## src/rtl/traffic_phase_ctrl.sv

```systemverilog
// traffic_phase_ctrl
//   Generates the traffic_state code consumed by pwm_driver. It steps
//   RED -> GREEN -> YELLOW -> RED, timing each phase in prescaler ticks.
//   Latched pedestrian requests shorten GREEN and are served by a walk RED.
//   An emergency input forces GREEN to YELLOW and holds RED.
//
// Ports
//   clk           system clock
//   rst           synchronous active-high reset
//   enable        runs the prescaler and phase timers; low freezes them
//   ped_req       pedestrian request (level or pulse)
//   emerg         emergency override (level)
//   traffic_state 00 RED, 01 GREEN, 10 YELLOW
//   remaining     ticks left in the current phase, including the current one
//   state_change  one-cycle pulse in the first cycle of a new phase
//   ped_ack       one-cycle pulse when a walk RED begins
//   ped_walk      high for the whole walk RED
//
// state  | meaning
// RED    | stop; walk phase when a request was pending at entry
// GREEN  | go; may end early on a pending request after MIN_GRN ticks
// YELLOW | clearance; always completes

module traffic_phase_ctrl #(
    parameter int unsigned TICK_DIV = 1000,
    parameter int unsigned RED_T    = 20,
    parameter int unsigned GRN_T    = 30,
    parameter int unsigned YEL_T    = 5,
    parameter int unsigned MIN_GRN  = 10,
    parameter int unsigned CNT_W    = 16
) (
    input  logic             clk,
    input  logic             rst,
    input  logic             enable,
    input  logic             ped_req,
    input  logic             emerg,
    output logic [1:0]       traffic_state,
    output logic [CNT_W-1:0] remaining,
    output logic             state_change,
    output logic             ped_ack,
    output logic             ped_walk
);

    localparam int unsigned PRE_W = $clog2(TICK_DIV);

    localparam logic [PRE_W-1:0] PRE_MAX = PRE_W'(TICK_DIV - 1);
    localparam logic [PRE_W-1:0] PRE_ONE = PRE_W'(1);
    localparam logic [CNT_W-1:0] CNT_ONE = CNT_W'(1);
    localparam logic [CNT_W-1:0] RED_LD  = CNT_W'(RED_T);
    localparam logic [CNT_W-1:0] GRN_LD  = CNT_W'(GRN_T);
    localparam logic [CNT_W-1:0] YEL_LD  = CNT_W'(YEL_T);
    // A tick completing with remaining at or below this value brings the
    // elapsed GREEN ticks (including the one completing) up to MIN_GRN.
    localparam logic [CNT_W-1:0] EARLY_REM = CNT_W'(GRN_T + 1 - MIN_GRN);

    typedef enum logic [1:0] {
        ST_RED    = 2'b00,
        ST_GREEN  = 2'b01,
        ST_YELLOW = 2'b10
    } state_e;

    state_e           state_q, state_d;
    logic [CNT_W-1:0] rem_q, rem_d;
    logic [PRE_W-1:0] presc_q, presc_d;
    logic             pending_q, pending_d;
    logic             emerg_q;
    logic             sc_q, sc_d;
    logic             ack_q, ack_d;
    logic             walk_q, walk_d;

    logic             tick;
    logic             go;
    state_e           nxt;

    assign tick = enable && (presc_q == PRE_MAX);

    always_comb begin
        state_d   = state_q;
        rem_d     = rem_q;
        presc_d   = presc_q;
        pending_d = pending_q;
        sc_d      = 1'b0;
        ack_d     = 1'b0;
        walk_d    = walk_q;
        go        = 1'b0;
        nxt       = state_q;

        if (enable) begin
            presc_d = (presc_q == PRE_MAX) ? '0 : presc_q + PRE_ONE;
        end

        if (ped_req && !walk_q) begin
            pending_d = 1'b1;
        end

        unique case (state_q)
            ST_RED: begin
                if (emerg_q && !emerg) begin
                    // Emergency just released: restart a full RED silently.
                    rem_d   = RED_LD;
                    presc_d = '0;
                end else if (tick) begin
                    if (rem_q != CNT_ONE) begin
                        rem_d = rem_q - CNT_ONE;
                    end else if (!emerg) begin
                        go  = 1'b1;
                        nxt = ST_GREEN;
                    end
                end
            end
            ST_GREEN: begin
                if (emerg) begin
                    go  = 1'b1;
                    nxt = ST_YELLOW;
                end else if (tick) begin
                    if (rem_q == CNT_ONE || (pending_q && rem_q <= EARLY_REM)) begin
                        go  = 1'b1;
                        nxt = ST_YELLOW;
                    end else begin
                        rem_d = rem_q - CNT_ONE;
                    end
                end
            end
            ST_YELLOW: begin
                if (tick) begin
                    if (rem_q == CNT_ONE) begin
                        go  = 1'b1;
                        nxt = ST_RED;
                    end else begin
                        rem_d = rem_q - CNT_ONE;
                    end
                end
            end
            default: begin
                go  = 1'b1;
                nxt = ST_RED;
            end
        endcase

        if (go) begin
            state_d = nxt;
            presc_d = '0;
            sc_d    = 1'b1;
            walk_d  = 1'b0;
            unique case (nxt)
                ST_GREEN:  rem_d = GRN_LD;
                ST_YELLOW: rem_d = YEL_LD;
                default: begin
                    rem_d     = RED_LD;
                    pending_d = 1'b0;
                    ack_d     = pending_q;
                    walk_d    = pending_q;
                end
            endcase
        end
    end

    always_ff @(posedge clk) begin
        if (rst) begin
            state_q   <= ST_RED;
            rem_q     <= RED_LD;
            presc_q   <= '0;
            pending_q <= 1'b0;
            emerg_q   <= 1'b0;
            sc_q      <= 1'b0;
            ack_q     <= 1'b0;
            walk_q    <= 1'b0;
        end else begin
            state_q   <= state_d;
            rem_q     <= rem_d;
            presc_q   <= presc_d;
            pending_q <= pending_d;
            emerg_q   <= emerg;
            sc_q      <= sc_d;
            ack_q     <= ack_d;
            walk_q    <= walk_d;
        end
    end

    assign traffic_state = state_q;
    assign remaining     = rem_q;
    assign state_change  = sc_q;
    assign ped_ack       = ack_q;
    assign ped_walk      = walk_q;

endmodule

```

## config.mk

```make
export PLATFORM = ihp-sg13g2
export DESIGN_NAME = traffic_phase_ctrl
export DESIGN_NICKNAME = d
export VERILOG_FILES = /design/src/rtl/traffic_phase_ctrl.sv
export SDC_FILE = /design/constraint.sdc
export NUM_CORES = 1
export LEC_CHECK = 0
export ABC_AREA = 1
export BUFFER_PORTS_ARGS = -buffer_cell sg13g2_buf_2
export CAP_MARGIN = 20
export CORE_MARGIN = 24
export CORE_UTILIZATION = 33
export CTS_CLUSTER_DIAMETER = 200
export DETAILED_ROUTE_END_ITERATION = 6
export PLACE_DENSITY = 0.51
export SLEW_MARGIN = 25
export SYNTH_ARGS = -nofsm -noshare
export SYNTH_HDL_FRONTEND = slang
export SYNTH_SLANG_ARGS = --single-unit
```

## constraint.sdc

```tcl
create_clock -name clk -period 3.9 [get_ports clk]
set_input_delay 0.195 -clock clk [delete_from_list [all_inputs] [get_ports clk]]
set_output_delay 0.195 -clock clk [all_outputs]
set_load 0.02 [all_outputs]
```

## ihp-sg13g2_excerpts/config.mk

```make
# From ihp-sg13g2/config.mk (excerpt)
# The design's config.mk overrides what is set with ?=.
export DONT_USE_CELLS += \
sg13g2_lgcp_1 \
sg13g2_sighold \
sg13g2_slgcp_1 \
sg13g2_dfrbp_2
export IO_PLACER_V ?= Metal2
export IO_PLACER_H ?= Metal3
export CORE_MARGIN ?= 17.5
export PLACE_DENSITY ?= 0.65
export MIN_ROUTING_LAYER    ?= Metal2
export MAX_ROUTING_LAYER    ?= Metal5
```

## ihp-sg13g2_excerpts/tech.lef

```lef
# From ihp-sg13g2/lef/sg13g2_tech.lef (excerpt)
LAYER Metal1
  TYPE ROUTING ;
  DIRECTION HORIZONTAL ;
  PITCH 0.42 ;
  WIDTH 0.16 ;
END Metal1
LAYER Metal2
  TYPE ROUTING ;
  DIRECTION VERTICAL ;
  PITCH 0.48 ;
  WIDTH 0.20 ;
END Metal2
LAYER Metal3
  TYPE ROUTING ;
  DIRECTION HORIZONTAL ;
  PITCH 0.42 ;
  WIDTH 0.20 ;
END Metal3
LAYER Metal4
  TYPE ROUTING ;
  DIRECTION VERTICAL ;
  PITCH 0.48 ;
  WIDTH 0.20 ;
END Metal4
LAYER Metal5
  TYPE ROUTING ;
  DIRECTION HORIZONTAL ;
  PITCH 0.42 ;
  WIDTH 0.20 ;
END Metal5
# From ihp-sg13g2/lef/sg13g2_stdcell.lef (excerpt)
SITE CoreSite
  CLASS CORE ;
  SIZE 0.48 BY 3.78 ;
END CoreSite
```

## ihp-sg13g2_excerpts/setRC.tcl

```tcl
# From ihp-sg13g2/setRC.tcl (excerpt)
# kohm/um and pF/um, for estimates until the routed wires are extracted.
set_layer_rc -layer Metal2 -resistance 2.53519E-03 -capacitance 1.69121E-04
set_layer_rc -layer Metal3 -resistance 1.54329E-03 -capacitance 1.82832E-04
set_layer_rc -layer Metal4 -resistance 6.31424E-04 -capacitance 1.66454E-04
set_layer_rc -layer Metal5 -resistance 6.84051E-04 -capacitance 8.57431E-05
set_wire_rc -signal -resistance 2.07259E-03 -capacitance 1.73072E-04
set_wire_rc -clock -resistance 2.48603E-03 -capacitance 1.44812E-04
```

## ihp-sg13g2_excerpts/cells.lib

```liberty
/* Excerpt of the cell library that the flow read, with its values unchanged. Cells: for some kinds
   of gate, the type with the most instances after synthesis (run 1). It also covers part of the
   worst setup path after layout (run 1). Delay tables are given for some arcs of that path. Other
   cells, attributes and tables are omitted. */
/* ihp-sg13g2/lib/sg13g2_stdcell_typ_1p20V_25C.lib */
library (sg13g2_stdcell_typ_1p20V_25C) {
  delay_model : table_lookup;
  capacitive_load_unit (1,pf);
  leakage_power_unit : "1pW";
  time_unit : "1ns";
  voltage_unit : "1V";
  nom_temperature : 25;
  nom_voltage : 1.2;
  operating_conditions (sg13g2_stdcell_typ_1p20V_25C) {
    process : 1;
    temperature : 25;
    voltage : 1.2;
  }
  lu_table_template (TIMING_DELAY_7x7ds1) {
    variable_1 : input_net_transition;
    variable_2 : total_output_net_capacitance;
  }
  cell (sg13g2_dfrbpq_1) {
    area : 48.9888;
    cell_leakage_power : 510.516;
    pin (Q) {
      direction : "output";
      function : "IQ";
      timing () {
        related_pin : "CLK";
        timing_sense : non_unate;
        timing_type : rising_edge;
        cell_fall (TIMING_DELAY_7x7ds1) {
          index_1 ("0.0186, 0.0966, 0.174, 0.3294, 0.6408, 1.263, 2.5074");
          index_2 ("0.001, 0.0234, 0.039, 0.0648, 0.108, 0.18, 0.3");
          values ( \
            "0.154285, 0.209118, 0.243731, 0.300859, 0.396453, 0.555453, 0.820278", \
            "0.191894, 0.246853, 0.281603, 0.338701, 0.434144, 0.593605, 0.857955", \
            "0.217177, 0.272107, 0.306819, 0.363899, 0.459339, 0.618299, 0.883161", \
            "0.253708, 0.308658, 0.343414, 0.400468, 0.495945, 0.654813, 0.919667", \
            "0.304544, 0.359502, 0.394272, 0.451322, 0.546755, 0.705678, 0.97054", \
            "0.373717, 0.428682, 0.463415, 0.520528, 0.615938, 0.774976, 1.03977", \
            "0.460282, 0.51517, 0.549932, 0.607023, 0.702482, 0.861511, 1.12629" \
          );
        }
      }
    }
    pin (CLK) {
      direction : "input";
      capacitance : 0.00276968;
    }
    pin (D) {
      direction : "input";
      capacitance : 0.00141962;
    }
    pin (RESET_B) {
      direction : "input";
      capacitance : 0.00508666;
    }
    ff (IQ,IQN) {
      clear : "RESET_B'";
      clocked_on : "CLK";
      next_state : "D";
    }
  }
  cell (sg13g2_nand2_1) {
    area : 7.2576;
    cell_leakage_power : 81.2456;
    pin (Y) {
      direction : "output";
      function : "!(A*B)";
      timing () {
        related_pin : "A";
        timing_sense : negative_unate;
        timing_type : combinational;
        cell_rise (TIMING_DELAY_7x7ds1) {
          index_1 ("0.0186, 0.0966, 0.174, 0.3294, 0.6408, 1.263, 2.5074");
          index_2 ("0.001, 0.0234, 0.039, 0.0648, 0.108, 0.18, 0.3");
          values ( \
            "0.022718, 0.0868603, 0.130096, 0.20142, 0.320847, 0.520133, 0.85146", \
            "0.0437056, 0.129513, 0.174291, 0.246105, 0.365471, 0.565524, 0.89649", \
            "0.0541793, 0.163308, 0.213434, 0.287968, 0.407899, 0.606988, 0.938816", \
            "0.0673349, 0.215685, 0.278617, 0.36541, 0.493274, 0.695091, 1.0268", \
            "0.0822709, 0.29173, 0.37664, 0.49014, 0.644312, 0.865312, 1.20561", \
            "0.0964593, 0.388683, 0.511224, 0.665425, 0.871485, 1.1448, 1.53076", \
            "0.10454, 0.507495, 0.681373, 0.905076, 1.19194, 1.56387, 2.05647" \
          );
        }
      }
    }
    pin (A) {
      direction : "input";
      capacitance : 0.00288593;
    }
    pin (B) {
      direction : "input";
      capacitance : 0.00297812;
    }
  }
  cell (sg13g2_nor2_1) {
    area : 7.2576;
    cell_leakage_power : 82.9235;
    pin (Y) {
      direction : "output";
      function : "!(A+B)";
      timing () {
        related_pin : "A";
        timing_sense : negative_unate;
        timing_type : combinational;
        cell_rise (TIMING_DELAY_7x7ds1) {
          index_1 ("0.0186, 0.0966, 0.174, 0.3294, 0.6408, 1.263, 2.5074");
          index_2 ("0.001, 0.0234, 0.039, 0.0648, 0.108, 0.18, 0.3");
          values ( \
            "0.0419479, 0.172917, 0.262696, 0.410879, 0.65908, 1.07259, 1.76256", \
            "0.0656106, 0.20404, 0.294121, 0.442904, 0.691418, 1.10509, 1.79543", \
            "0.078468, 0.231196, 0.322426, 0.471306, 0.720053, 1.13415, 1.82326", \
            "0.0942048, 0.278964, 0.376611, 0.528871, 0.778382, 1.19248, 1.88214", \
            "0.113173, 0.354733, 0.468592, 0.635964, 0.89528, 1.31255, 2.0027", \
            "0.138483, 0.462657, 0.607311, 0.806095, 1.09842, 1.54006, 2.23976", \
            "0.171975, 0.607649, 0.801928, 1.06065, 1.41535, 1.92632, 2.68189" \
          );
        }
      }
    }
    pin (A) {
      direction : "input";
      capacitance : 0.00304068;
    }
    pin (B) {
      direction : "input";
      capacitance : 0.00291906;
    }
  }
}
```

The excerpt's cells in the synthesized netlist (run 1)
Instances and area: nand2_1 (number 53, area of all instances 384.7 µm²); nor2_1 (number 34, area of all instances 246.8 µm²); dfrbpq_1 (number 33, area of all instances 1616.6 µm²); other types (21) (number 141, area of all instances 1373.5 µm²); all cells (number 261, area of all instances 3621.5 µm²).

Cell delays on the worst setup path of the routed design (run 1)
With extracted wires. A load is pins plus wire; the timer also models wire resistance, so a delay can differ from the table's value at that load.

Path type: reg-to-reg. Clock arrival at the launching flip-flop: 0.2223 ns.

Arcs: dfrbpq_1 (timing arc CLK -> Q, edges rise -> fall, input wire delay 0.0000 ns, slew at the input 0.0405 ns, fanout 6, output load 0.0321 pF, cell delay 0.2389 ns); nor2_1 (timing arc A -> Y, edges fall -> rise, input wire delay 0.0003 ns, slew at the input 0.1038 ns, fanout 1, output load 0.0039 pF, cell delay 0.0852 ns); nand2_1 (timing arc B -> Y, edges rise -> fall, input wire delay 0.0000 ns, slew at the input 0.0602 ns, fanout 1, output load 0.0095 pF, cell delay 0.0858 ns); nor2_2 (timing arc B -> Y, edges fall -> rise, input wire delay 0.0001 ns, slew at the input 0.0690 ns, fanout 3, output load 0.0163 pF, cell delay 0.0969 ns); inv_2 (timing arc A -> Y, edges rise -> fall, input wire delay 0.0002 ns, slew at the input 0.0887 ns, fanout 1, output load 0.0066 pF, cell delay 0.0424 ns); nor2_2 (timing arc A -> Y, edges fall -> rise, input wire delay 0.0000 ns, slew at the input 0.0277 ns, fanout 3, output load 0.0136 pF, cell delay 0.0802 ns); nand3b_1 (timing arc B -> Y, edges rise -> fall, input wire delay 0.0002 ns, slew at the input 0.0741 ns, fanout 4, output load 0.0188 pF, cell delay 0.1869 ns); nor2b_2 (timing arc B_N -> Y, edges fall -> fall, input wire delay 0.0002 ns, slew at the input 0.1781 ns, fanout 4, output load 0.0172 pF, cell delay 0.1544 ns); nand3_1 (timing arc B -> Y, edges fall -> rise, input wire delay 0.0002 ns, slew at the input 0.0465 ns, fanout 6, output load 0.0264 pF, cell delay 0.1167 ns); buf_1 (timing arc A -> X, edges rise -> rise, input wire delay 0.0002 ns, slew at the input 0.1266 ns, fanout 8, output load 0.0339 pF, cell delay 0.1866 ns); inv_2 (timing arc A -> Y, edges rise -> fall, input wire delay 0.0003 ns, slew at the input 0.1438 ns, fanout 8, output load 0.0338 pF, cell delay 0.1098 ns); nand2_1 (timing arc A -> Y, edges fall -> rise, input wire delay 0.0003 ns, slew at the input 0.0870 ns, fanout 1, output load 0.0038 pF, cell delay 0.0516 ns); nand4_1 (timing arc A -> Y, edges rise -> fall, input wire delay 0.0000 ns, slew at the input 0.0390 ns, fanout 1, output load 0.0021 pF, cell delay 0.0725 ns).

Arrival time: 1.7322 ns. Data required time: 3.9950 ns. Path slack: 2.2628 ns.

==> results.yml, run 1 <==
status:
  outcome: "finished clean"
timing:
  slew_viol_final: 0
  fmaxAchievable_mhz: 610.8
  whs_ns: 0.1370
  setup_viol: 0
  finalSetupTns_ns: 0
  maxSlewHeadroom_pct: 90.82
  hold_viol_final: 0
  drv_fanout: 0
  tightestPinTransition_ns: 0.2302
  rsz0062_at_grt: "false"
  fin_crit_ns: 1.637
  skew_ns: 0.002599
  worst_slack_ns: 2.263
  fin_crit_sh_pct: 41.98
power:
  p_sw_uw: 110.6
  clockPowerShare_pct: 26.1
  internal_power_uw: 561.1
  switching_share_pct: 16.46
  seq_power_share_pct: 69.1
  ir_drop_uv: 1297
  power_density_nw_per_um2: 161.7
  p_leak_uw: 0.4133
  p_comb_share_pct: 4.8
final_layout:
  areaGrowthSynthToFinish_pct: 14.78
  drive_above_1_share_pct: 19.40
  final_cell_mix: "53 x nand2_1, 35 x inv_1, 34 x nor2_1"
  diodes: 0
  finalNetCount: 335
  fin_area_um2: 4157
  layout_commonest_cell: "nand2_1"
  instances_no_fill: 335
critical_path:
  critPathMaxFanout: 8
  critPathLaunchType: "register"
  worstSetupPathType: "reg2reg"
  crit_required_ns: 4.00
  cp.arrival_ns: 1.73
  end_kind: "register"
route:
  num_vias: 1698
  post_drt_via_cell_ratio: 5.069
  wl_per_cell_um: 18.93
  ant_nets: 0
  drtPass1Iterations: 4
  wl_mm: 6.340
  drc: 0
  drt_iter0_drc: 83
floorplanning:
  ios: 26
  tapCellCount: 0
  start_util_pct: 33.91
  rows: 27
  die_h_um: 152.8
  die-area_um2: 23340
  core_um2: 10680
  die_w_um: 152.8
global_routing:
  grt.overflow.total: 0
  antenna_found_initial: 0
  grt_use_total_pct: 3.893
  grt_start_max_net_pins: 9
  grt_pass1_wl_mm: 10.27
  grt_pass1_vias: 1765
cts:
  ctsHoldBuffers: 0
  insertion_delay_ns: 0.22
  post_cts_resized: 0
  clk_pin_slew_ns: 0.04
  cts_buffers: 9
  cts_root_buffer: "buf_4"
  cts_max_level: 3
  cts.sinks: 33
  ctsLongestPathBuffers: 2
  cts_tree: "built"
  cts_setup_buffers: 0
placement:
  port_buffers: 25
  dp_hpwl_mm: 5.055
  gp_congestion: 0.4928
  preCtsSetupSlack_ns: 2.267
  dp_cells: 319
  place_area_um2: 3988
synth:
  synth_top_area_cell: "dfrbpq_1"
  synth_area_leaders: "dfrbpq_1 45%, nand2_1 11%, nor2_1 6.8%"
  ys_warn_count: 1
  synth-seq-cells: 33
  synthCells: 261
  avgSynthCellArea_um2: 13.88
  synth_area_um2: 3622
  synth_cell_types: 24
  yosysSeqAreaShare_pct: 44.64
  synth_top_area_share_pct: 44.64
run:
  drv_cap: 0
worst_hold_path:
  hp-class: "in2reg"
## synth_stat cells (all sizes together)
cell type	instances
dfrbpq	33
nand4	3
nor2	43
xnor2	7
nand2b	3
nand3b	1
nor3	19
buf	4
a21oi	21
nand3	20
inv	34
tiehi	1
nor2b	6
nand2	63
o21ai	3
## flip-flops by register name, summed over array words and instances (netlist names)
name	cells
ped_ack	1
traffic_state	2
emerg_q	1
state_change	1
pending_q	1
ped_walk	1
presc_q	10
remaining	16
## worst max-delay path, stage by stage, from the launching register on
cell      delay [ns]
dfrbpq_1        0.24
nor2_1          0.09
nand2_1         0.09
nor2_2          0.10
inv_2           0.04
nor2_2          0.08
nand3b_1        0.19
nor2b_2         0.15
nand3_1         0.12
buf_1           0.19
inv_2           0.11
nand2_1         0.05
nand4_1         0.07
## per-stage QoR
stage	power [uW]	util (%)
floorplan	495.7	-
global placement	502.2	37.34
detailed placement	502.1	37.34
CTS	680.5	38.92
global route	700.2	38.92
finish	672.2	38.92
## power groups by stage
| stage | clock [uW] | combinational [uW] | sequential [uW] |
|---|---|---|---|
| floorplan | 0 | 25.8 | 470 |
| global placement | 0 | 32.8 | 469 |
| detailed placement | 0 | 32.5 | 470 |
| CTS | 184 | 32.7 | 464 |
| global route | 199 | 37.0 | 464 |
| finish | 175 | 32.6 | 464 |
## path summary, 6_finish.rpt
| path | depth (start not counted) | endpoint | slack [ns] | startpoint |
|---|---|---|---|---|
| setup / recovery | 12 | remaining[4]$_SDFFE_PP1P_ | 2.26 | remaining[8]$_SDFFE_PP0P_ |
| hold / removal | 3 | emerg_q$_SDFF_PP0_ | 0.14 | emerg |
| setup reg to reg | 12 | remaining[4]$_SDFFE_PP1P_ | 2.26 | remaining[8]$_SDFFE_PP0P_ |
| hold reg to reg | 2 | presc_q[6]$_SDFF_PP0_ | 0.33 | presc_q[6]$_SDFF_PP0_ |
## metal layers
layer	vias to the layer above	track usage (%)	wire, um
Metal3	19	6.605	2915
Metal4	0	0	86
Metal5	-	0	0
Metal2	713	9.240	3338
Metal1	966	-	-
## logic make-up after synthesis
family | share of synthesized area, %
xor+xnor | 2.806
other cells | 0.2004
simple gates | 37.27
compound gates | 6.012
buf+inv | 9.068
flops | 44.64
## final cells by class
class                           instances  area [um2]
Fill cell                             725        6523
Multi-Input combinational cell        189        1669
Sequential cell                        33        1617
Timing Repair Buffer                   30       263.1
Tie cell                               33       239.5
Inverter                               34       199.6
Clock buffer                            9       130.6
Clock inverter                          7       38.10
Power figures use the tool's default switching activity.
==> run 2: changes to the inputs <==
clock period = 1.55 ns   (was 3.9 ns; I/O delays follow)
==> run 2 against run 1 <==
  * Register-to-register slack lost 2.1 ns
  * Core utilization up 1.6 points
  * Clock power rose to 2.6 times the previous value
  * Critical path depth grew 1
  * Final cell count is 5.1% higher
  * Clock skew is 0.0015 ns higher
  * Power rose to 2.5 times the previous value
  * Cell area up 4.0%
  * Via count grew 4.7%
  * Maximum frequency rose by 15%
==> results.yml, run 2 (synthesis gave the netlist of run 1 again) <==
cts:
  ctsLongestPathBuffers: 2
  cts_buffers: 9
  cts_root_buffer: "buf_4"
  cts_tree: "built"
  ctsHoldBuffers: 0
  insertion_delay_ns: 0.23
  cts_max_level: 3
  cts.sinks: 33
  clk_pin_slew_ns: 0.04
floorplanning:
  ios: 26
  start_util_pct: 33.91
  core_um2: 10680
  die-area_um2: 23340
  die_w_um: 152.8
  tapCellCount: 0
  rows: 27
  die_h_um: 152.8
placement:
  dp_hpwl_mm: 5.214
  port_buffers: 25
  preCtsSetupSlack_ns: 0.06609
  dp_cells: 330
  gp_congestion: 0.4926
critical_path:
  crit_buf_inv: 2
  critPathLaunchType: "register"
  cp.arrival_ns: 1.53
  end_kind: "register"
  crit_family: "simple AND/OR/NAND/NOR gates"
  regToRegEndpoint: "remaining[8]$_SDFFE_PP0P_"
  rr_startpoint: "remaining[11]$_SDFFE_PP0P_"
  crit_required_ns: 1.66
  critPathMaxStageDelay_ns: 0.20
  ff2ff_path_depth: 13
  r2r_slack_ns: 0.12
  cp_cell_sequence: "nor2_2, nand2_2, nor2_2, nand3_1, nand2_1, nand2_1, nand2_1, nand2_2, nand3_1, buf_8, buf_1, nand3_1, a21oi_1"
  critPathMaxFanout: 8
  critical_path.slowest_cell: "dfrbpq_1"
  worstSetupPathType: "reg2reg"
timing:
  fmaxAchievable_mhz: 700.0
  skew_ns: 0.004074
  maxSlewHeadroom_pct: 92.28
  tightestPinTransition_ns: 0.1937
  slew_viol_final: 0
  worst_slack_ns: 0.1214
  drv_fanout: 0
  fin_crit_ns: 1.429
  hold_viol_final: 0
  fin_crit_sh_pct: 92.17
  setup_viol: 0
  whs_ns: 0.01786
  rsz0062_at_grt: "true"
power:
  p_leak_uw: 0.4044
  power_density_nw_per_um2: 394.8
  ir_drop_uv: 4873
global_routing:
  grt_pass1_vias: 1797
  grt_start_max_net_pins: 9
  grt_pass1_wl_mm: 10.46
  antenna_found_initial: 0
  grt.overflow.total: 0
  grt_use_total_pct: 3.998
final_layout:
  diodes: 0
  drive_above_1_share_pct: 21.88
  layout_commonest_cell: "nand2_1"
  finalNetCount: 352
  final_cell_mix: "53 x nand2_1, 34 x inv_1, 33 x nor2_1, 33 x tiehi"
  largest_reg_flops: 16
  final_util_pct: 40.49
  areaGrowthSynthToFinish_pct: 19.39
  instances_no_fill: 352
route:
  drc: 0
  wl_metal3_mm: 2.998
  wl_metal2_mm: 3.574
  wl_per_cell_um: 18.91
  post_drt_via_cell_ratio: 5.048
  metal4_length_um: 81
  wl_mm: 6.655
  drt_iter0_drc: 66
  drtPass1Iterations: 4
  ant_nets: 0
  num_vias: 1777
worst_hold_path:
  hold_end: "emerg_q$_SDFF_PP0_"
  whs_path_depth: 3
  hp-start: "emerg"
  hp-class: "in2reg"
run:
  drv_cap: 0
status:
  outcome: "finished clean"
## run 2: changes by cell type in the layout (fill, tap and decap cells not counted), sizes merged
cell and change:
buf +17
## run 2: final cells by class
cell class | instances | area [um2]
clock buffers | 9 | 130.6
clock inverters | 7 | 38.10
fillers | 727 | 6356
inverters | 34 | 201.4
multi-input cells | 189 | 1673
flip-flops and latches | 33 | 1629
tie cells | 33 | 239.5
repair buffers | 47 | 411.9
## run 2: report_power, final
group | total, uW | internal, uW | switching (uW)
clock network | 449 | 226 | 223
registers | 1170 | 1160 | 8.33
logic | 89.1 | 31.1 | 58.0
total | 1710 | 1420 | 289
## run 2: worst register-to-register path: cells and delay by family, from the launching register on
kind | cells | stage delay [ns]
AOI/OAI and AO/OA | 1 | 0.08
and+or+nand+nor | 10 | 0.83
DFF | 1 | 0.20
buffers and inverters | 2 | 0.21
## run 2: worst max path at each step
stage                               start                    endpoint  slack [ns]  cells past startpoint
2_1_floorplan   remaining[8]$_SDFFE_PP0P_  remaining[11]$_SDFFE_PP0P_        0.22                     12
3_3_place_gp    remaining[3]$_SDFFE_PP0P_  remaining[11]$_SDFFE_PP0P_         0.1                     13
3_5_place_dp    remaining[3]$_SDFFE_PP0P_  remaining[11]$_SDFFE_PP0P_        0.07                     13
4_1_cts         remaining[3]$_SDFFE_PP0P_   remaining[8]$_SDFFE_PP0P_        0.04                     13
5_1_grt         remaining[2]$_SDFFE_PP1P_  remaining[11]$_SDFFE_PP0P_      -0.008                     14
6_report       remaining[11]$_SDFFE_PP0P_   remaining[8]$_SDFFE_PP0P_        0.12                     13
## run 2: what timing repair did
action	4_1_cts	5_1_grt
gates resized for setup	0	11
setup buffers	0	7
setup endpoints to repair	0	26
## run 2: per-stage QoR
stage | cell area (um2) | setup TNS [ns] | total power [uW]
after floorplan | 3854 | 0 | 1247
final | 4324 | 0 | 1707
after detailed placement | 4086 | 0 | 1268
after CTS | 4255 | 0 | 1726
after global placement | 4086 | 0 | 1268
after global routing | 4324 | -0.008358 | 1779
## run 2: layer usage
layer / vias to the layer above / global-route usage [%] / part of all wire, %
Metal5: - / 0 / 0
Metal4: 0 / 0 / 1.2
Metal3: 21 / 6.694 / 45
Metal2: 755 / 9.606 / 54
Metal1: 1001 / - / -
==> run 3: changes to the inputs <==
PLACE_DENSITY = 0.53   (was 0.51)
clock period = 1.25 ns   (was 1.55 ns; I/O delays follow)
==> run 3 against run 2 <==
  * The flow now finishes with violations (setup timing)
  * Register-to-register slack worse by 0.26 ns
  * Clock power is 25% higher
  * First-iteration DRC count up 44%
  * Global-route usage is 0.54 points higher
  * Cell area is 21% higher
  * Combinational power rose by 89%
  * Count of clock-buffer cells in the layout unchanged
  * Core utilization grew 8.5 points
  * Worst setup slack worse by 0.26 ns
==> results.yml, run 3 (synthesis gave the netlist of run 1 again) <==
status:
  outcome: "complete, but fails checks"
  failed_checks: "setup timing"
power:
  p_leak_uw: 0.3601
  power_density_nw_per_um2: 416.8
  clockPowerShare_pct: 25.8
  p_sw_uw: 386.0
  ir_drop_uv: 6738
  switching_share_pct: 17.71
  internal_power_uw: 1793
  power_uw: 2180
  seq_power_share_pct: 66.4
  p_comb_share_pct: 7.7
route:
  post_drt_via_cell_ratio: 4.784
  wl_metal3_mm: 3.055
  num_vias: 2019
  drtPass1Iterations: 4
  metal4_length_um: 111
  drt_iter0_drc: 95
  wl_metal2_mm: 4.519
  drc: 0
  top_layer: "Metal4"
  ant_nets: 0
  wl_per_cell_um: 18.22
  wl_mm: 7.687
floorplanning:
  rows: 27
  die_w_um: 152.8
  tapCellCount: 0
  die-area_um2: 23340
  core_um2: 10680
  start_util_pct: 33.91
  ios: 26
  die_h_um: 152.8
timing:
  maxSlewHeadroom_pct: 92.26
  slew_viol_final: 0
  finalSetupTns_ns: -2.354
  setup_viol: 28
  tightestPinTransition_ns: 0.1942
  fmaxAchievable_mhz: 721.8
  drv_fanout: 0
  fin_crit_sh_pct: 110.8
  rsz0062_at_grt: "true"
  hold_viol_final: 0
  skew_ns: 0.008616
  worst_slack_ns: -0.1354
  whs_ns: 0.02836
  fin_crit_ns: 1.385
cts:
  cts_max_level: 3
  cts_tree: "built"
  cts_buffers: 9
  ctsLongestPathBuffers: 2
  clk_pin_slew_ns: 0.04
  cts.sinks: 33
  cts_root_buffer: "buf_4"
  insertion_delay_ns: 0.23
critical_path:
  crit_top_cell: "nand2_2"
  worstSetupPathType: "reg2reg"
  cp_cell_sequence: "nand2_2, a21oi_2, nor2_2, nand2_2, nand2_2, nand2_2, nand2_2, nand2_2, buf_8, nand3_1, nor2_2, nand2b_2, buf_8, nor3_2"
  end_kind: "register"
  critPathMaxStageDelay_ns: 0.21
  critPathMaxFanout: 5
  critical_path.slowest_cell: "dfrbpq_2"
  cp.arrival_ns: 1.48
  crit_required_ns: 1.35
  critPathLaunchType: "register"
global_routing:
  grt_pass1_wl_mm: 11.83
  grt_start_max_net_pins: 9
  grt.overflow.total: 0
  grt_use_total_pct: 4.534
  antenna_found_initial: 0
  grt_pass1_vias: 2014
final_layout:
  drive_above_1_share_pct: 35.78
  areaGrowthSynthToFinish_pct: 44.39
  largest_reg_flops: 16
  final_cell_mix: "73 x buf_1, 35 x buf_2, 33 x nand2_1, 33 x tiehi, 31 x inv_1"
  diodes: 0
  finalNetCount: 422
  layout_commonest_cell: "buf_1"
placement:
  port_buffers: 25
  gp_congestion: 0.4775
  dp_hpwl_mm: 5.649
worst_hold_path:
  hp-class: "in2reg"
run:
  drv_cap: 0
## run 3: cell count changes in the layout (fill, tap and decap cells not counted), sizes merged
cell	delta
buf	+70
## run 3: power by group through the flow
stage | sequential (uW) | combinational (uW) | clock (uW)
global placement | 1460 | 128 | 0
CTS | 1450 | 153 | 586
floorplan | 1470 | 80.9 | 0
global route | 1450 | 185 | 643
finish | 1450 | 168 | 563
detailed placement | 1460 | 128 | 0
## run 3: path summary, 6_finish.rpt
path                                                start                       endpoint  slack [ns]  cells after the start
worst max-delay path            remaining[1]$_SDFFE_PP0P_          presc_q[7]$_SDFF_PP0_       -0.14                     14
worst min-delay path                                  rst  traffic_state[0]$_SDFFE_PP0P_        0.03                      2
worst max register to register  remaining[1]$_SDFFE_PP0P_          presc_q[7]$_SDFF_PP0_       -0.14                     14
worst min register to register       pending_q$_SDFF_PP0_           pending_q$_SDFF_PP0_        0.34                      2
## run 3: critical path: cells and delay by family (launching register included)
family | cells | cell delay [ns]
compound gates | 1 | 0.09
buf+inv | 2 | 0.18
flops | 1 | 0.21
simple gates | 11 | 0.77
## run 3: metrics by stage
stage | util (%) | instances | area (um2) | setup slack [ns]
floorplan | - | 293 | 3897 | -0.02365
global placement | 43.03 | 394 | 4596 | -0.3051
detailed placement | 43.03 | 394 | 4596 | -0.2574
CTS | 47.28 | 418 | 5049 | -0.07749
global route | 48.96 | 422 | 5229 | -0.2233
finish | 48.96 | 422 | 5229 | -0.1354
## run 3: layout make-up
type	count	area (um2)
clock inverters	7	38.10
multi-input cells	189	1896
tie cells	33	239.5
clock buffers	9	130.6
inverters	34	221.4
fillers	679	5450
flip-flops and latches	33	1644
repair buffers	117	1060
## run 3: what timing repair did
item / in CTS / in global routing
setup buffers: 11 / 6
pin swaps: 15 / 20
resized for setup: 43 / 27
endpoints found under the setup margin: 28 / 29
hold buffers: 0 / 0
## run 3: layer usage
metal | up-vias | global-route usage [%]
Metal5 | - | 0
Metal2 | 850 | 11.79
Metal3 | 23 | 6.903
Metal4 | 0 | 0
Metal1 | 1146 | -
